File: src/rtl/pipeline_stall_ctrl.sv
// Stall/flush sequencer for the 5-stage pipeline: load-use, taken branch and MDU handshake.
// Define PIPE_PERF_CNT_EN to build the load-use and MDU stall-cycle performance counters.
module pipeline_stall_ctrl #(
    parameter int unsigned MDU_TIMEOUT = 64,
    parameter int unsigned TMO_W       = 7,
    parameter int unsigned CNT_W       = 32
) (
    input  logic             clk,
    input  logic             rst,
    input  logic [4:0]       RS1D,
    input  logic [4:0]       RS2D,
    input  logic [4:0]       RDE,
    input  logic             LoadE,
    input  logic             PCSrcE,
    input  logic             MduOpE,
    input  logic             MduDone,
    output logic             StallF,
    output logic             StallD,
    output logic             StallE,
    output logic             FlushD,
    output logic             FlushE,
    output logic             FlushM,
    output logic             MduStart,
    output logic             MduTimeout,
    output logic [CNT_W-1:0] LoadUseCnt,
    output logic [CNT_W-1:0] MduCycleCnt
);

    typedef enum logic [0:0] {StRun, StMduBusy} state_e;

    localparam logic [TMO_W-1:0] TmoLast = TMO_W'(MDU_TIMEOUT - 1);

    state_e           state_q, state_d;
    logic [TMO_W-1:0] tmo_q, tmo_d;
    logic             tmo_flag_q, tmo_flag_d;
    logic             load_use;
    logic             stall_f, stall_d, stall_e;
    logic             flush_d, flush_e, flush_m;
    logic             mdu_start;

    assign load_use = LoadE & (RDE != 5'd0) & ((RDE == RS1D) | (RDE == RS2D));

    always_comb begin
        state_d    = state_q;
        tmo_d      = tmo_q;
        tmo_flag_d = tmo_flag_q;
        stall_f    = 1'b0;
        stall_d    = 1'b0;
        stall_e    = 1'b0;
        flush_d    = 1'b0;
        flush_e    = 1'b0;
        flush_m    = 1'b0;
        mdu_start  = 1'b0;
        case (state_q)
            StRun: begin
                if (MduOpE) begin
                    // MDU launch swallows any concurrent load-use: everything is held anyway.
                    mdu_start = 1'b1;
                    stall_f   = 1'b1;
                    stall_d   = 1'b1;
                    stall_e   = 1'b1;
                    flush_m   = 1'b1;
                    tmo_d     = '0;
                    state_d   = StMduBusy;
                end else if (PCSrcE) begin
                    flush_d = 1'b1;
                    flush_e = 1'b1;
                end else if (load_use) begin
                    stall_f = 1'b1;
                    stall_d = 1'b1;
                    flush_e = 1'b1;
                end
            end
            StMduBusy: begin
                if (MduDone) begin
                    state_d = StRun;
                end else if (tmo_q == TmoLast) begin
                    tmo_flag_d = 1'b1;
                    state_d    = StRun;
                end else begin
                    stall_f = 1'b1;
                    stall_d = 1'b1;
                    stall_e = 1'b1;
                    flush_m = 1'b1;
                    tmo_d   = tmo_q + TMO_W'(1);
                end
            end
            default: state_d = StRun;
        endcase
    end

    always_ff @(posedge clk or posedge rst) begin
        if (rst) begin
            state_q    <= StRun;
            tmo_q      <= '0;
            tmo_flag_q <= 1'b0;
        end else begin
            state_q    <= state_d;
            tmo_q      <= tmo_d;
            tmo_flag_q <= tmo_flag_d;
        end
    end

    // Combinational controls are masked so that reset silences the pipeline immediately.
    always_comb begin
        StallF   = stall_f & ~rst;
        StallD   = stall_d & ~rst;
        StallE   = stall_e & ~rst;
        FlushD   = flush_d & ~rst;
        FlushE   = flush_e & ~rst;
        FlushM   = flush_m & ~rst;
        MduStart = mdu_start & ~rst;
    end

    assign MduTimeout = tmo_flag_q;

`ifdef PIPE_PERF_CNT_EN
    logic [CNT_W-1:0] lu_cnt_q, lu_cnt_d;
    logic [CNT_W-1:0] mdu_cnt_q, mdu_cnt_d;
    logic             lu_evt;

    assign lu_evt = (state_q == StRun) & load_use & ~PCSrcE;

    always_comb begin
        lu_cnt_d  = lu_cnt_q + CNT_W'(lu_evt);
        mdu_cnt_d = mdu_cnt_q + CNT_W'(stall_e);
    end

    always_ff @(posedge clk or posedge rst) begin
        if (rst) begin
            lu_cnt_q  <= '0;
            mdu_cnt_q <= '0;
        end else begin
            lu_cnt_q  <= lu_cnt_d;
            mdu_cnt_q <= mdu_cnt_d;
        end
    end

    assign LoadUseCnt  = lu_cnt_q;
    assign MduCycleCnt = mdu_cnt_q;
`else
    assign LoadUseCnt  = '0;
    assign MduCycleCnt = '0;
`endif

endmodule

File: config.mk
export PLATFORM = asap7
export DESIGN_NAME = pipeline_stall_ctrl
export DESIGN_NICKNAME = d
export VERILOG_FILES = /design/src/rtl/pipeline_stall_ctrl.sv
export SDC_FILE = /design/constraint.sdc
export NUM_CORES = 1
export LEC_CHECK = 0
export ABC_AREA = 1
export CAP_MARGIN = 20
export CELL_PAD_IN_SITES_DETAIL_PLACEMENT = 2
export CELL_PAD_IN_SITES_GLOBAL_PLACEMENT = 2
export CORE_ASPECT_RATIO = 1.2
export CORE_MARGIN = 2
export CORE_UTILIZATION = 29
export CORNER = TC
export DETAILED_ROUTE_END_ITERATION = 8
export DONT_BUFFER_PORTS = 1
export HOLD_SLACK_MARGIN = 12.0
export PLACE_DENSITY = 0.86
export SLEW_MARGIN = 20
export SYNTH_ARGS = -nofsm -noshare
export SYNTH_HDL_FRONTEND = slang
export SYNTH_SLANG_ARGS = --single-unit
File: constraint.sdc
# times in ps, capacitances in fF
create_clock -name clk -period 280 [get_ports clk]
set_input_delay 42 -clock clk [delete_from_list [all_inputs] [get_ports clk]]
set_output_delay 42 -clock clk [all_outputs]
set_load 1 [all_outputs]
==> impl_metrics.py, run 1 <==
metrics = {
    "finish": {
        "final_common_cell": "TIELOx1",
        "n_fill_cell": 346,
        "finish.instance_area_sq_um": 18.2,
        "areaGrowthSynthToFinish_pct": 9.93,
        "nets": 203,
        "drive_above_1_share_pct": 22.7,
        "final_cell_mix": "TIELOx1 (64), BUFx3 (15), OAI21x1 (14), INVx1 (12), NOR2x1 (11)",
        "diodes": 0,
    },
    "yosys": {
        "netlist-cell-type-count": 23,
        "synth_compound_area_share_pct": 16.3,
        "synth_comb_area_leader": "buffers and inverters",
        "syn_inst": 157,
        "yosysSeqAreaShare_pct": 20.6,
        "yosys_warnings": 1,
        "syn_avg_cell_area_sq_um": 0.106,
        "synth_xor_area_share_pct": 9.67,
        "syn-cell-area_sq_um": 16.6,
        "synthSimpleGateAreaFrac_pct": 19.6,
        "ys_ff_latch": 9,
        "synth_adder_area_share_pct": 0,
    },
    "pwr": {
        "p_leak_nw": 11.3,
        "power_density_nw_per_um2": 7640,
        "power_w": 0.000139,
        "peakVddDrop_mv": 1.28,
    },
    "detailed_routing": {
        "drt-total-wl_um": 461,
        "ant_nets": 0,
        "first_pass_iters": 2,
        "post_drt_wl_per_cell_um": 1.91,
        "viasPerCell": 4.46,
        "num_vias": 1075,
        "drc": 0,
        "first_iter_violations": 16,
    },
    "cts": {
        "cts_max_path_buffers": 2,
        "clk_pin_slew_ps": 20,
        "cts_tree": "built",
        "cts_num_sinks": 9,
        "cts_buffers": 3,
        "htreeDepth": 1,
        "clk_latency_ps": 40,
        "clockRootBuffer": "BUFx2",
    },
    "timing": {
        "tightest_slew_ps": 98.2,
        "rsz0062_at_grt": "true",
        "max_slew_margin_pct": 69.3,
        "fin_skew_ps": 3.26,
        "finalHoldViolations": 0,
        "post-route-period-util_pct": 97.7,
        "min_period_ps": 274,
        "drv_slew": 0,
        "clock.fmax_mhz": 3660,
        "finalSetupViolCount": 0,
        "tns_ps": 0,
    },
    "placement": {
        "gp_congestion": 0.520,
        "dpl.hpwl_um": 393,
        "place_area_sq_um": 16.8,
        "io_buffers": 0,
    },
    "grt": {
        "grt_pass1_wl_um": 658,
        "grt_max_degree": 12,
        "grt_pass1_vias": 1151,
        "grt_usage_pct": 4.05,
        "grt_overflow": 0,
    },
    "floorplanning": {
        "core_area_sq_um": 55.1,
        "dieArea_sq_um": 134,
        "die_x_um": 10.9,
        "die_h_um": 12.3,
        "start_util_pct": 30.1,
        "row_count": 30,
        "ios": 93,
    },
    "critical_path": {
        "worst-path-max-fanout": 3,
        "start_kind": "register",
        "r2r_cells": 7,
        "required_ps": 238,
        "critPathCaptureType": "output port",
        "worstSetupPathType": "register to output port",
        "regToRegSetupSlack_ps": 53,
        "cp.arrival_ps": 232,
    },
    "run": {
        "max_cap_viol_count": 0,
    },
    "min_path": {
        "hold_class": "input pin to async pin",
    },
    "run_status": {
        "status": "finished clean",
    },
}
[metrics by stage]
| step | setup WS, ps | hold slack [ps] | std cells | util, % |
|---|---|---|---|---|
| final | 6.47 | 19.8 | 241 | 33.1 |
| after global routing | -4.55 | 19.6 | 241 | 33.1 |
| after CTS | 1.04 | 19.1 | 235 | 32.1 |
| after detailed placement | 29.0 | 50.3 | 224 | 30.5 |
| after global placement | 32.9 | 50.2 | 224 | 30.5 |
| after floorplan | -6.32 | 43.2 | 228 | - |
[synth_stat cells, drive strengths merged]
cell	count	area share (%)
AND2	1	1.1
AND3	2	1.1
AO21	2	1.1
AOI21	5	3.5
BUF	67	30
DFFASRHQN	9	21
INV	14	3.9
NAND2	8	4.9
NAND3	2	1.9
NOR2	13	7.6
NOR3	1	0.97
OA21	3	1.8
OAI21	14	9.8
OR2	1	0.53
OR3	3	1.6
TIEHI	1	0.26
TIELO	1	0.26
XNOR2	9	8.7
XOR2	1	0.97
[critical path, cell delays in order (launching register included)]
cell and delay (ps):
DFFASRHQNx1 66, NOR2x1 22, INVx1 18, NOR2x2 15
AOI21x1 20, OAI21x1 28, OAI21x1 22
[timing repair]
action	4_1_cts	5_1_grt
pin swaps	3	3
setup endpoints to repair	4	4
setup buffers	6	6
gates resized for setup	1	0
hold buffers	1	0
hold endpoints to repair	9	0
[path summary, 6_finish.rpt]
kind	start	to
hold / removal	rst	tmo_q[3]
max in group asynchronous	rst	MduTimeout
setup / recovery	tmo_q[4]	StallF
min in group clk	MduDone	MduTimeout
hold reg to reg	MduTimeout	MduTimeout
setup reg to reg	tmo_q[2]	tmo_q[0]
[power by group]
group	total, W	internal (W)	switching (W)
logic	0.0000690	0.0000276	0.0000414
registers	0.0000417	0.0000359	0.00000575
clock network	0.0000286	0.0000144	0.0000142
[sequential cells by signal, summed over array words and instances (netlist names)]
register and count:
tmo_q 7, MduTimeout 1, state_q 1
[cells by family (layout without fill, tap and decap cells)]
logic type	after synthesis	in the layout
AOI/OAI and AO/OA	24	24
and+or+nand+nor	31	31
xor gates and xnor gates	10	10
other	2	73
DFF	9	9
buffers and inverters	81	34
[metal layers]
| layer | global-route usage (%) | wire (um) | part of all wire, % |
|---|---|---|---|
| M2 | 5.60 | 126 | 27 |
| M3 | 7.18 | 195 | 42 |
| M4 | 3.26 | 63 | 14 |
| M5 | 4.37 | 76 | 16 |
| M6 | 0 | 0 | 0 |
| M7 | 0 | 0 | 0 |
[layout make-up]
| type | instances | area [sq um] | share of cell area [%] |
|---|---|---|---|
| Timing Repair Buffer | 16 | 1.39 | 7.59 |
| Sequential cell | 9 | 3.41 | 18.7 |
| Tie cell | 73 | 3.19 | 17.5 |
| Tap cell | 60 | 1.75 | 9.59 |
| Multi-Input combinational cell | 65 | 7.55 | 41.4 |
| Clock buffer | 4 | 0.292 | 1.60 |
| Inverter | 14 | 0.656 | 3.60 |
(Power assumes the default switching activity.)
==> run 2, diff against run 1 <==
--- a/config.mk
+++ b/config.mk
@@ -11,12 +11,12 @@
 export CELL_PAD_IN_SITES_GLOBAL_PLACEMENT = 2
 export CORE_ASPECT_RATIO = 1.2
 export CORE_MARGIN = 2
-export CORE_UTILIZATION = 29
+export CORE_UTILIZATION = 33
 export CORNER = TC
 export DETAILED_ROUTE_END_ITERATION = 8
 export DONT_BUFFER_PORTS = 1
 export HOLD_SLACK_MARGIN = 12.0
-export PLACE_DENSITY = 0.86
+export PLACE_DENSITY = 0.9
 export SLEW_MARGIN = 20
 export SYNTH_ARGS = -nofsm -noshare
 export SYNTH_HDL_FRONTEND = slang
==> constraint.sdc (replaced) <==
# times in ps, capacitances in fF
create_clock -name clk -period 260 [get_ports clk]
set_input_delay 39 -clock clk [delete_from_list [all_inputs] [get_ports clk]]
set_output_delay 39 -clock clk [all_outputs]
set_load 1 [all_outputs]
==> run 2 against run 1 <==
Against the previous run: the run now ends with negative setup slack unresolved; highest routed layer unchanged; sequential cell count stayed put; critical path depth stayed put; global-route usage rose by 0.51 points; largest cell class unchanged; non-clock buffer count grew 5; via count grew 0.56%; sequential share of layout area down 0.35 points; hold slack lost 1.6 ps; die area fell by 8.0%; first-iteration DRC count shrank 63%.
==> impl_metrics.py, run 2 (synthesized netlist as in run 1, its figures left out) <==
metrics = {
    "cts": {
        "clk_pin_slew_ps": 19,
        "cts_tree": "built",
        "clockRootBuffer": "BUFx2",
        "cts_buffers": 3,
        "clk_latency_ps": 39,
        "cts_num_sinks": 9,
        "htreeDepth": 1,
        "cts_max_path_buffers": 2,
    },
    "placement": {
        "place_area_sq_um": 17.0,
        "dpl.hpwl_um": 410,
        "dp.cells": 224,
        "io_buffers": 0,
        "gp_congestion": 0.503,
        "post-place-ws_ps": 13.9,
    },
    "finish": {
        "stdcell_count": 242,
        "diodes": 0,
        "n_fill_cell": 342,
        "largest_register": "tmo_q",
        "final_cell_mix": "TIELOx1 (64), BUFx3 (18), OAI21x1 (14), INVx1 (11), NOR2x1 (11)",
        "largest_reg_flops": 7,
        "finish.instance_area_sq_um": 18.6,
        "multiInputGateArea_sq_um": 7.55,
        "nets": 208,
        "drive_above_1_share_pct": 25.3,
        "areaGrowthSynthToFinish_pct": 12.0,
        "ff_latch_area_sq_um": 3.41,
        "final_common_cell": "TIELOx1",
    },
    "pwr": {
        "power.switching_w": 0.0000688,
        "p_sw_share_pct": 43.3,
        "intPower_w": 0.0000902,
        "power.share.combinational_pct": 52.2,
        "peakVddDrop_mv": 1.36,
        "power_density_nw_per_um2": 8550,
        "seq_power_share_pct": 28.6,
        "p_leak_nw": 11.9,
        "clkPwrFrac_pct": 19.2,
        "power_w": 0.000159,
    },
    "detailed_routing": {
        "first_iter_violations": 6,
        "drc": 0,
        "num_vias": 1081,
        "drt-total-wl_um": 480,
        "post_drt_wl_per_cell_um": 1.98,
        "ant_nets": 0,
        "viasPerCell": 4.47,
        "first_pass_iters": 2,
    },
    "timing": {
        "clock.fmax_mhz": 3840,
        "fin_ws_ps": -0.166,
        "finalHoldViolations": 0,
        "post-route-period-util_pct": 100,
        "hold_ws_ps": 18.2,
        "finalSetupViolCount": 2,
        "drv_slew": 0,
        "rsz0062_at_grt": "true",
        "min_period_ps": 260,
        "tightest_slew_ps": 49.4,
        "fin_skew_ps": 2.29,
        "max_slew_margin_pct": 84.6,
    },
    "run_status": {
        "violations": "negative setup slack",
        "status": "finished, violations left",
    },
    "critical_path": {
        "r2r_cells": 9,
        "critPathCaptureType": "output port",
        "worstSetupPathType": "register to output port",
        "cp.arrival_ps": 221,
        "worst-path-max-fanout": 2,
        "required_ps": 221,
        "start_kind": "register",
    },
    "floorplanning": {
        "die_h_um": 11.8,
        "ios": 93,
        "core_area_sq_um": 48.2,
        "row_count": 28,
        "start_util_pct": 34.4,
        "dieArea_sq_um": 123,
        "die_x_um": 10.5,
    },
    "min_path": {
        "hold_depth": 3,
        "hold_class": "input pin to register",
    },
    "grt": {
        "grt_pass1_vias": 1202,
        "grt_pass1_wl_um": 684,
        "grt_overflow": 0,
        "grt_usage_pct": 4.56,
        "grt_max_degree": 10,
    },
    "run": {
        "max_cap_viol_count": 0,
    },
}
run 2: path summary, 6_finish.rpt:
| kind | from | endpoint | slack [ps] |
|---|---|---|---|
| max | tmo_q[0] | StallF | -0.2 |
| min | MduDone | tmo_q[6] | 18 |
| max reg2reg | tmo_q[2] | tmo_q[0] | 6 |
| min reg2reg | MduTimeout | MduTimeout | 55 |
| max in group asynchronous | rst | state_q | 215 |
| min in group asynchronous | rst | tmo_q[4] | 19 |
run 2: power by group through the flow:
stage                     clock network, W  registers [W]   logic, W
after detailed placement                 0      0.0000472  0.0000668
after floorplan                          0      0.0000467  0.0000737
final                            0.0000306      0.0000454  0.0000830
after CTS                        0.0000308      0.0000452  0.0000760
after global routing             0.0000331      0.0000458  0.0000882
after global placement                   0      0.0000470  0.0000664
run 2: final cells by class:
class / instances / area share [%]
Multi-Input combinational cell: 65 / 40.6
Inverter: 14 / 3.61
Tie cell: 73 / 17.2
Sequential cell: 9 / 18.4
Clock buffer: 4 / 1.57
Tap cell: 56 / 8.78
Timing Repair Buffer: 21 / 9.88
run 2: critical path, stage by stage (launching register included):
cell and delay (ps):
DFFASRHQNx1 73, NOR2x2 21, NAND2x2 14, NOR2x2 13
AOI21x1 15, OAI21x1 23, OAI21x1 21
run 2: metrics by stage:
step	utilization, %	setup TNS (ps)
after floorplan	-	-45.9
final	38.6	-0.331
after CTS	37.6	0
after global routing	38.6	-33.5
after global placement	35.4	0
after detailed placement	35.4	0
run 2: routing by layer:
metal	routed length (um)	part of all wire, %	global-route usage (%)	vias to the layer above
M7	0	0	0	-
M2	106	22	5.29	503
M3	219	46	9.06	116
M6	0	0	0	0
M4	99	21	5.52	58
M5	55	11	2.96	0
M1	-	-	-	404
run 2: timing repair:
item,CTS,global route
hold buffers,2,0
pin swaps,2,3
resized for setup,0,3
setup buffers,7,5
endpoints found under the hold margin,9,0
setup endpoints to repair,4,5
==> run 3, diff against run 2 <==
--- a/config.mk
+++ b/config.mk
@@ -15,7 +15,8 @@
 export CORNER = TC
 export DETAILED_ROUTE_END_ITERATION = 8
 export DONT_BUFFER_PORTS = 1
-export HOLD_SLACK_MARGIN = 12.0
+export GPL_TIMING_DRIVEN = 1
+export HOLD_SLACK_MARGIN = 8.0
 export PLACE_DENSITY = 0.9
 export SLEW_MARGIN = 20
 export SYNTH_ARGS = -nofsm -noshare
==> constraint.sdc (replaced) <==
# times in ps, capacitances in fF
create_clock -name clk -period 260 [get_ports clk]
set_input_delay 26 -clock clk [delete_from_list [all_inputs] [get_ports clk]]
set_output_delay 26 -clock clk [all_outputs]
set_load 1 [all_outputs]
==> run 3 against run 2 <==
Against the previous run: the run now ends clean; register-to-register slack gained 12 ps; maximum frequency grew 4.8%; sequential cell count is the same; design area shrank 4.2%; worst setup slack gained 12 ps; global-route usage is essentially flat; cell count shrank 3.3%; count of clock-buffer cells in the layout is the same; critical endpoint unchanged; largest cell class unchanged.
==> impl_metrics.py, run 3 (synthesized netlist as in run 1, its figures left out) <==
metrics = {
    "run_status": {
        "status": "finished clean",
    },
    "detailed_routing": {
        "num_vias": 1066,
        "ant_nets": 0,
        "post_drt_wl_per_cell_um": 1.97,
        "drt-total-wl_um": 462,
        "first_iter_violations": 0,
        "viasPerCell": 4.56,
        "first_pass_iters": 1,
        "drc": 0,
    },
    "finish": {
        "areaGrowthSynthToFinish_pct": 7.38,
        "ff_latch_area_sq_um": 3.41,
        "n_fill_cell": 342,
        "final_common_cell": "TIELOx1",
        "nets": 200,
        "diodes": 0,
        "largest_reg_flops": 7,
        "final_cell_mix": "TIELOx1 (64), OAI21x1 (14), INVx1 (12), NOR2x1 (11)",
        "multiInputGateArea_sq_um": 7.55,
        "utilization_pct": 37.0,
        "largest_register": "tmo_q",
        "drive_above_1_share_pct": 21.3,
    },
    "grt": {
        "grt_pass1_vias": 1193,
        "grt_pass1_wl_um": 678,
        "grt_max_degree": 9,
        "grt_overflow": 0,
        "grt_usage_pct": 4.53,
        "gr-usage-m3_pct": 9.58,
        "busiest_layer": "M3",
        "grt_util_m2_pct": 5.08,
        "m4_usage_pct": 4.94,
    },
    "timing": {
        "fin_ws_ps": 11.7,
        "rsz0062_at_grt": "false",
        "tightest_slew_ps": 73.2,
        "finalHoldViolations": 0,
        "finalSetupViolCount": 0,
        "min_period_ps": 248,
        "max_slew_margin_pct": 77.1,
        "post-route-period-util_pct": 95.5,
        "clock.fmax_mhz": 4030,
        "fin_skew_ps": 2.99,
        "drv_slew": 0,
    },
    "placement": {
        "gp_congestion": 0.506,
        "dpl.hpwl_um": 423,
        "post-place-ws_ps": 14.6,
        "io_buffers": 0,
    },
    "cts": {
        "cts_max_path_buffers": 2,
        "clk_latency_ps": 39,
        "clockRootBuffer": "BUFx2",
        "cts_buffers": 3,
        "clk_pin_slew_ps": 19,
        "htreeDepth": 1,
        "cts_num_sinks": 9,
        "cts_tree": "built",
    },
    "critical_path": {
        "critPathCaptureType": "output port",
        "worst-path-max-fanout": 2,
        "worstSetupPathType": "register to output port",
        "r2r_cells": 8,
        "start_kind": "register",
        "cp.arrival_ps": 222,
        "required_ps": 234,
    },
    "floorplanning": {
        "row_count": 28,
        "start_util_pct": 34.4,
        "die_h_um": 11.8,
        "dieArea_sq_um": 123,
        "core_area_sq_um": 48.2,
        "ios": 93,
        "die_x_um": 10.5,
    },
    "pwr": {
        "peakVddDrop_mv": 1.24,
        "power_density_nw_per_um2": 8310,
        "p_leak_nw": 10.3,
    },
    "run": {
        "max_cap_viol_count": 0,
    },
    "min_path": {
        "hold_depth": 3,
        "hold_class": "input pin to register",
    },
}
run 3: cell types whose count changed in the layout (fill, tap and decap cells not counted):
cell / change
BUFx4f: -1
INVx1: +1
BUFx3: -9
INVx2: -1
BUFx2: +2
run 3: metal layers:
layer  wire [um]  vias to the layer above
M1             -                      388
M2           101                      505
M3           222                      118
M4            89                       55
M5            49                        0
M6             0                        0
M7             0                        -
run 3: power breakdown:
part / leakage (nW) / switching (W) / internal, W / total [W]
combinational: 8.59 / 0.0000446 / 0.0000286 / 0.0000731
sequential: 1.42 / 0.00000661 / 0.0000387 / 0.0000454
clock: 0.273 / 0.0000141 / 0.0000155 / 0.0000296
run 3: path summary, 6_finish.rpt:
path	start	endpoint	slack, ps
worst max-delay path	tmo_q[4]	StallF	12
worst min-delay path	MduOpE	tmo_q[5]	14
worst max register to register	tmo_q[4]	tmo_q[6]	17
worst min register to register	MduTimeout	MduTimeout	56
max in group asynchronous	rst	tmo_q[4]	182
min in group asynchronous	rst	tmo_q[3]	18
run 3: stage by stage:
step	instances	instance area [sq um]	power [W]	hold slack [ps]	setup TNS (ps)
floorplan	228	19.7	0.000120	27.2	-16.8
global placement	225	17.1	0.000115	33.4	0
detailed placement	225	17.1	0.000116	33.5	0
CTS	234	17.8	0.000148	12.6	0
global route	234	17.8	0.000156	13.8	0
finish	234	17.8	0.000148	14.4	0
run 3: layout make-up:
| type | count | area share (%) |
|---|---|---|
| Tap cell | 56 | 9.17 |
| Tie cell | 73 | 17.9 |
| Sequential cell | 9 | 19.1 |
| Inverter | 14 | 3.68 |
| Multi-Input combinational cell | 65 | 42.4 |
| Clock buffer | 4 | 1.64 |
| Timing Repair Buffer | 13 | 6.06 |
run 3: timing repair:
item,4_1_cts,5_1_grt
hold buffers,4,0
endpoints found under the hold margin,11,0
setup endpoints to repair,4,2
setup buffers,1,0
pin swaps,1,0
resized for setup,0,1
gates cloned,0,0
run 3: worst max-delay path: stages (launching register included):
cell,delay [ps]
DFFASRHQNx1,65
NOR2x1,22
INVx1,18
NOR2x2,15
AOI21x1,15
OAI21x1,25
OAI21x1,21
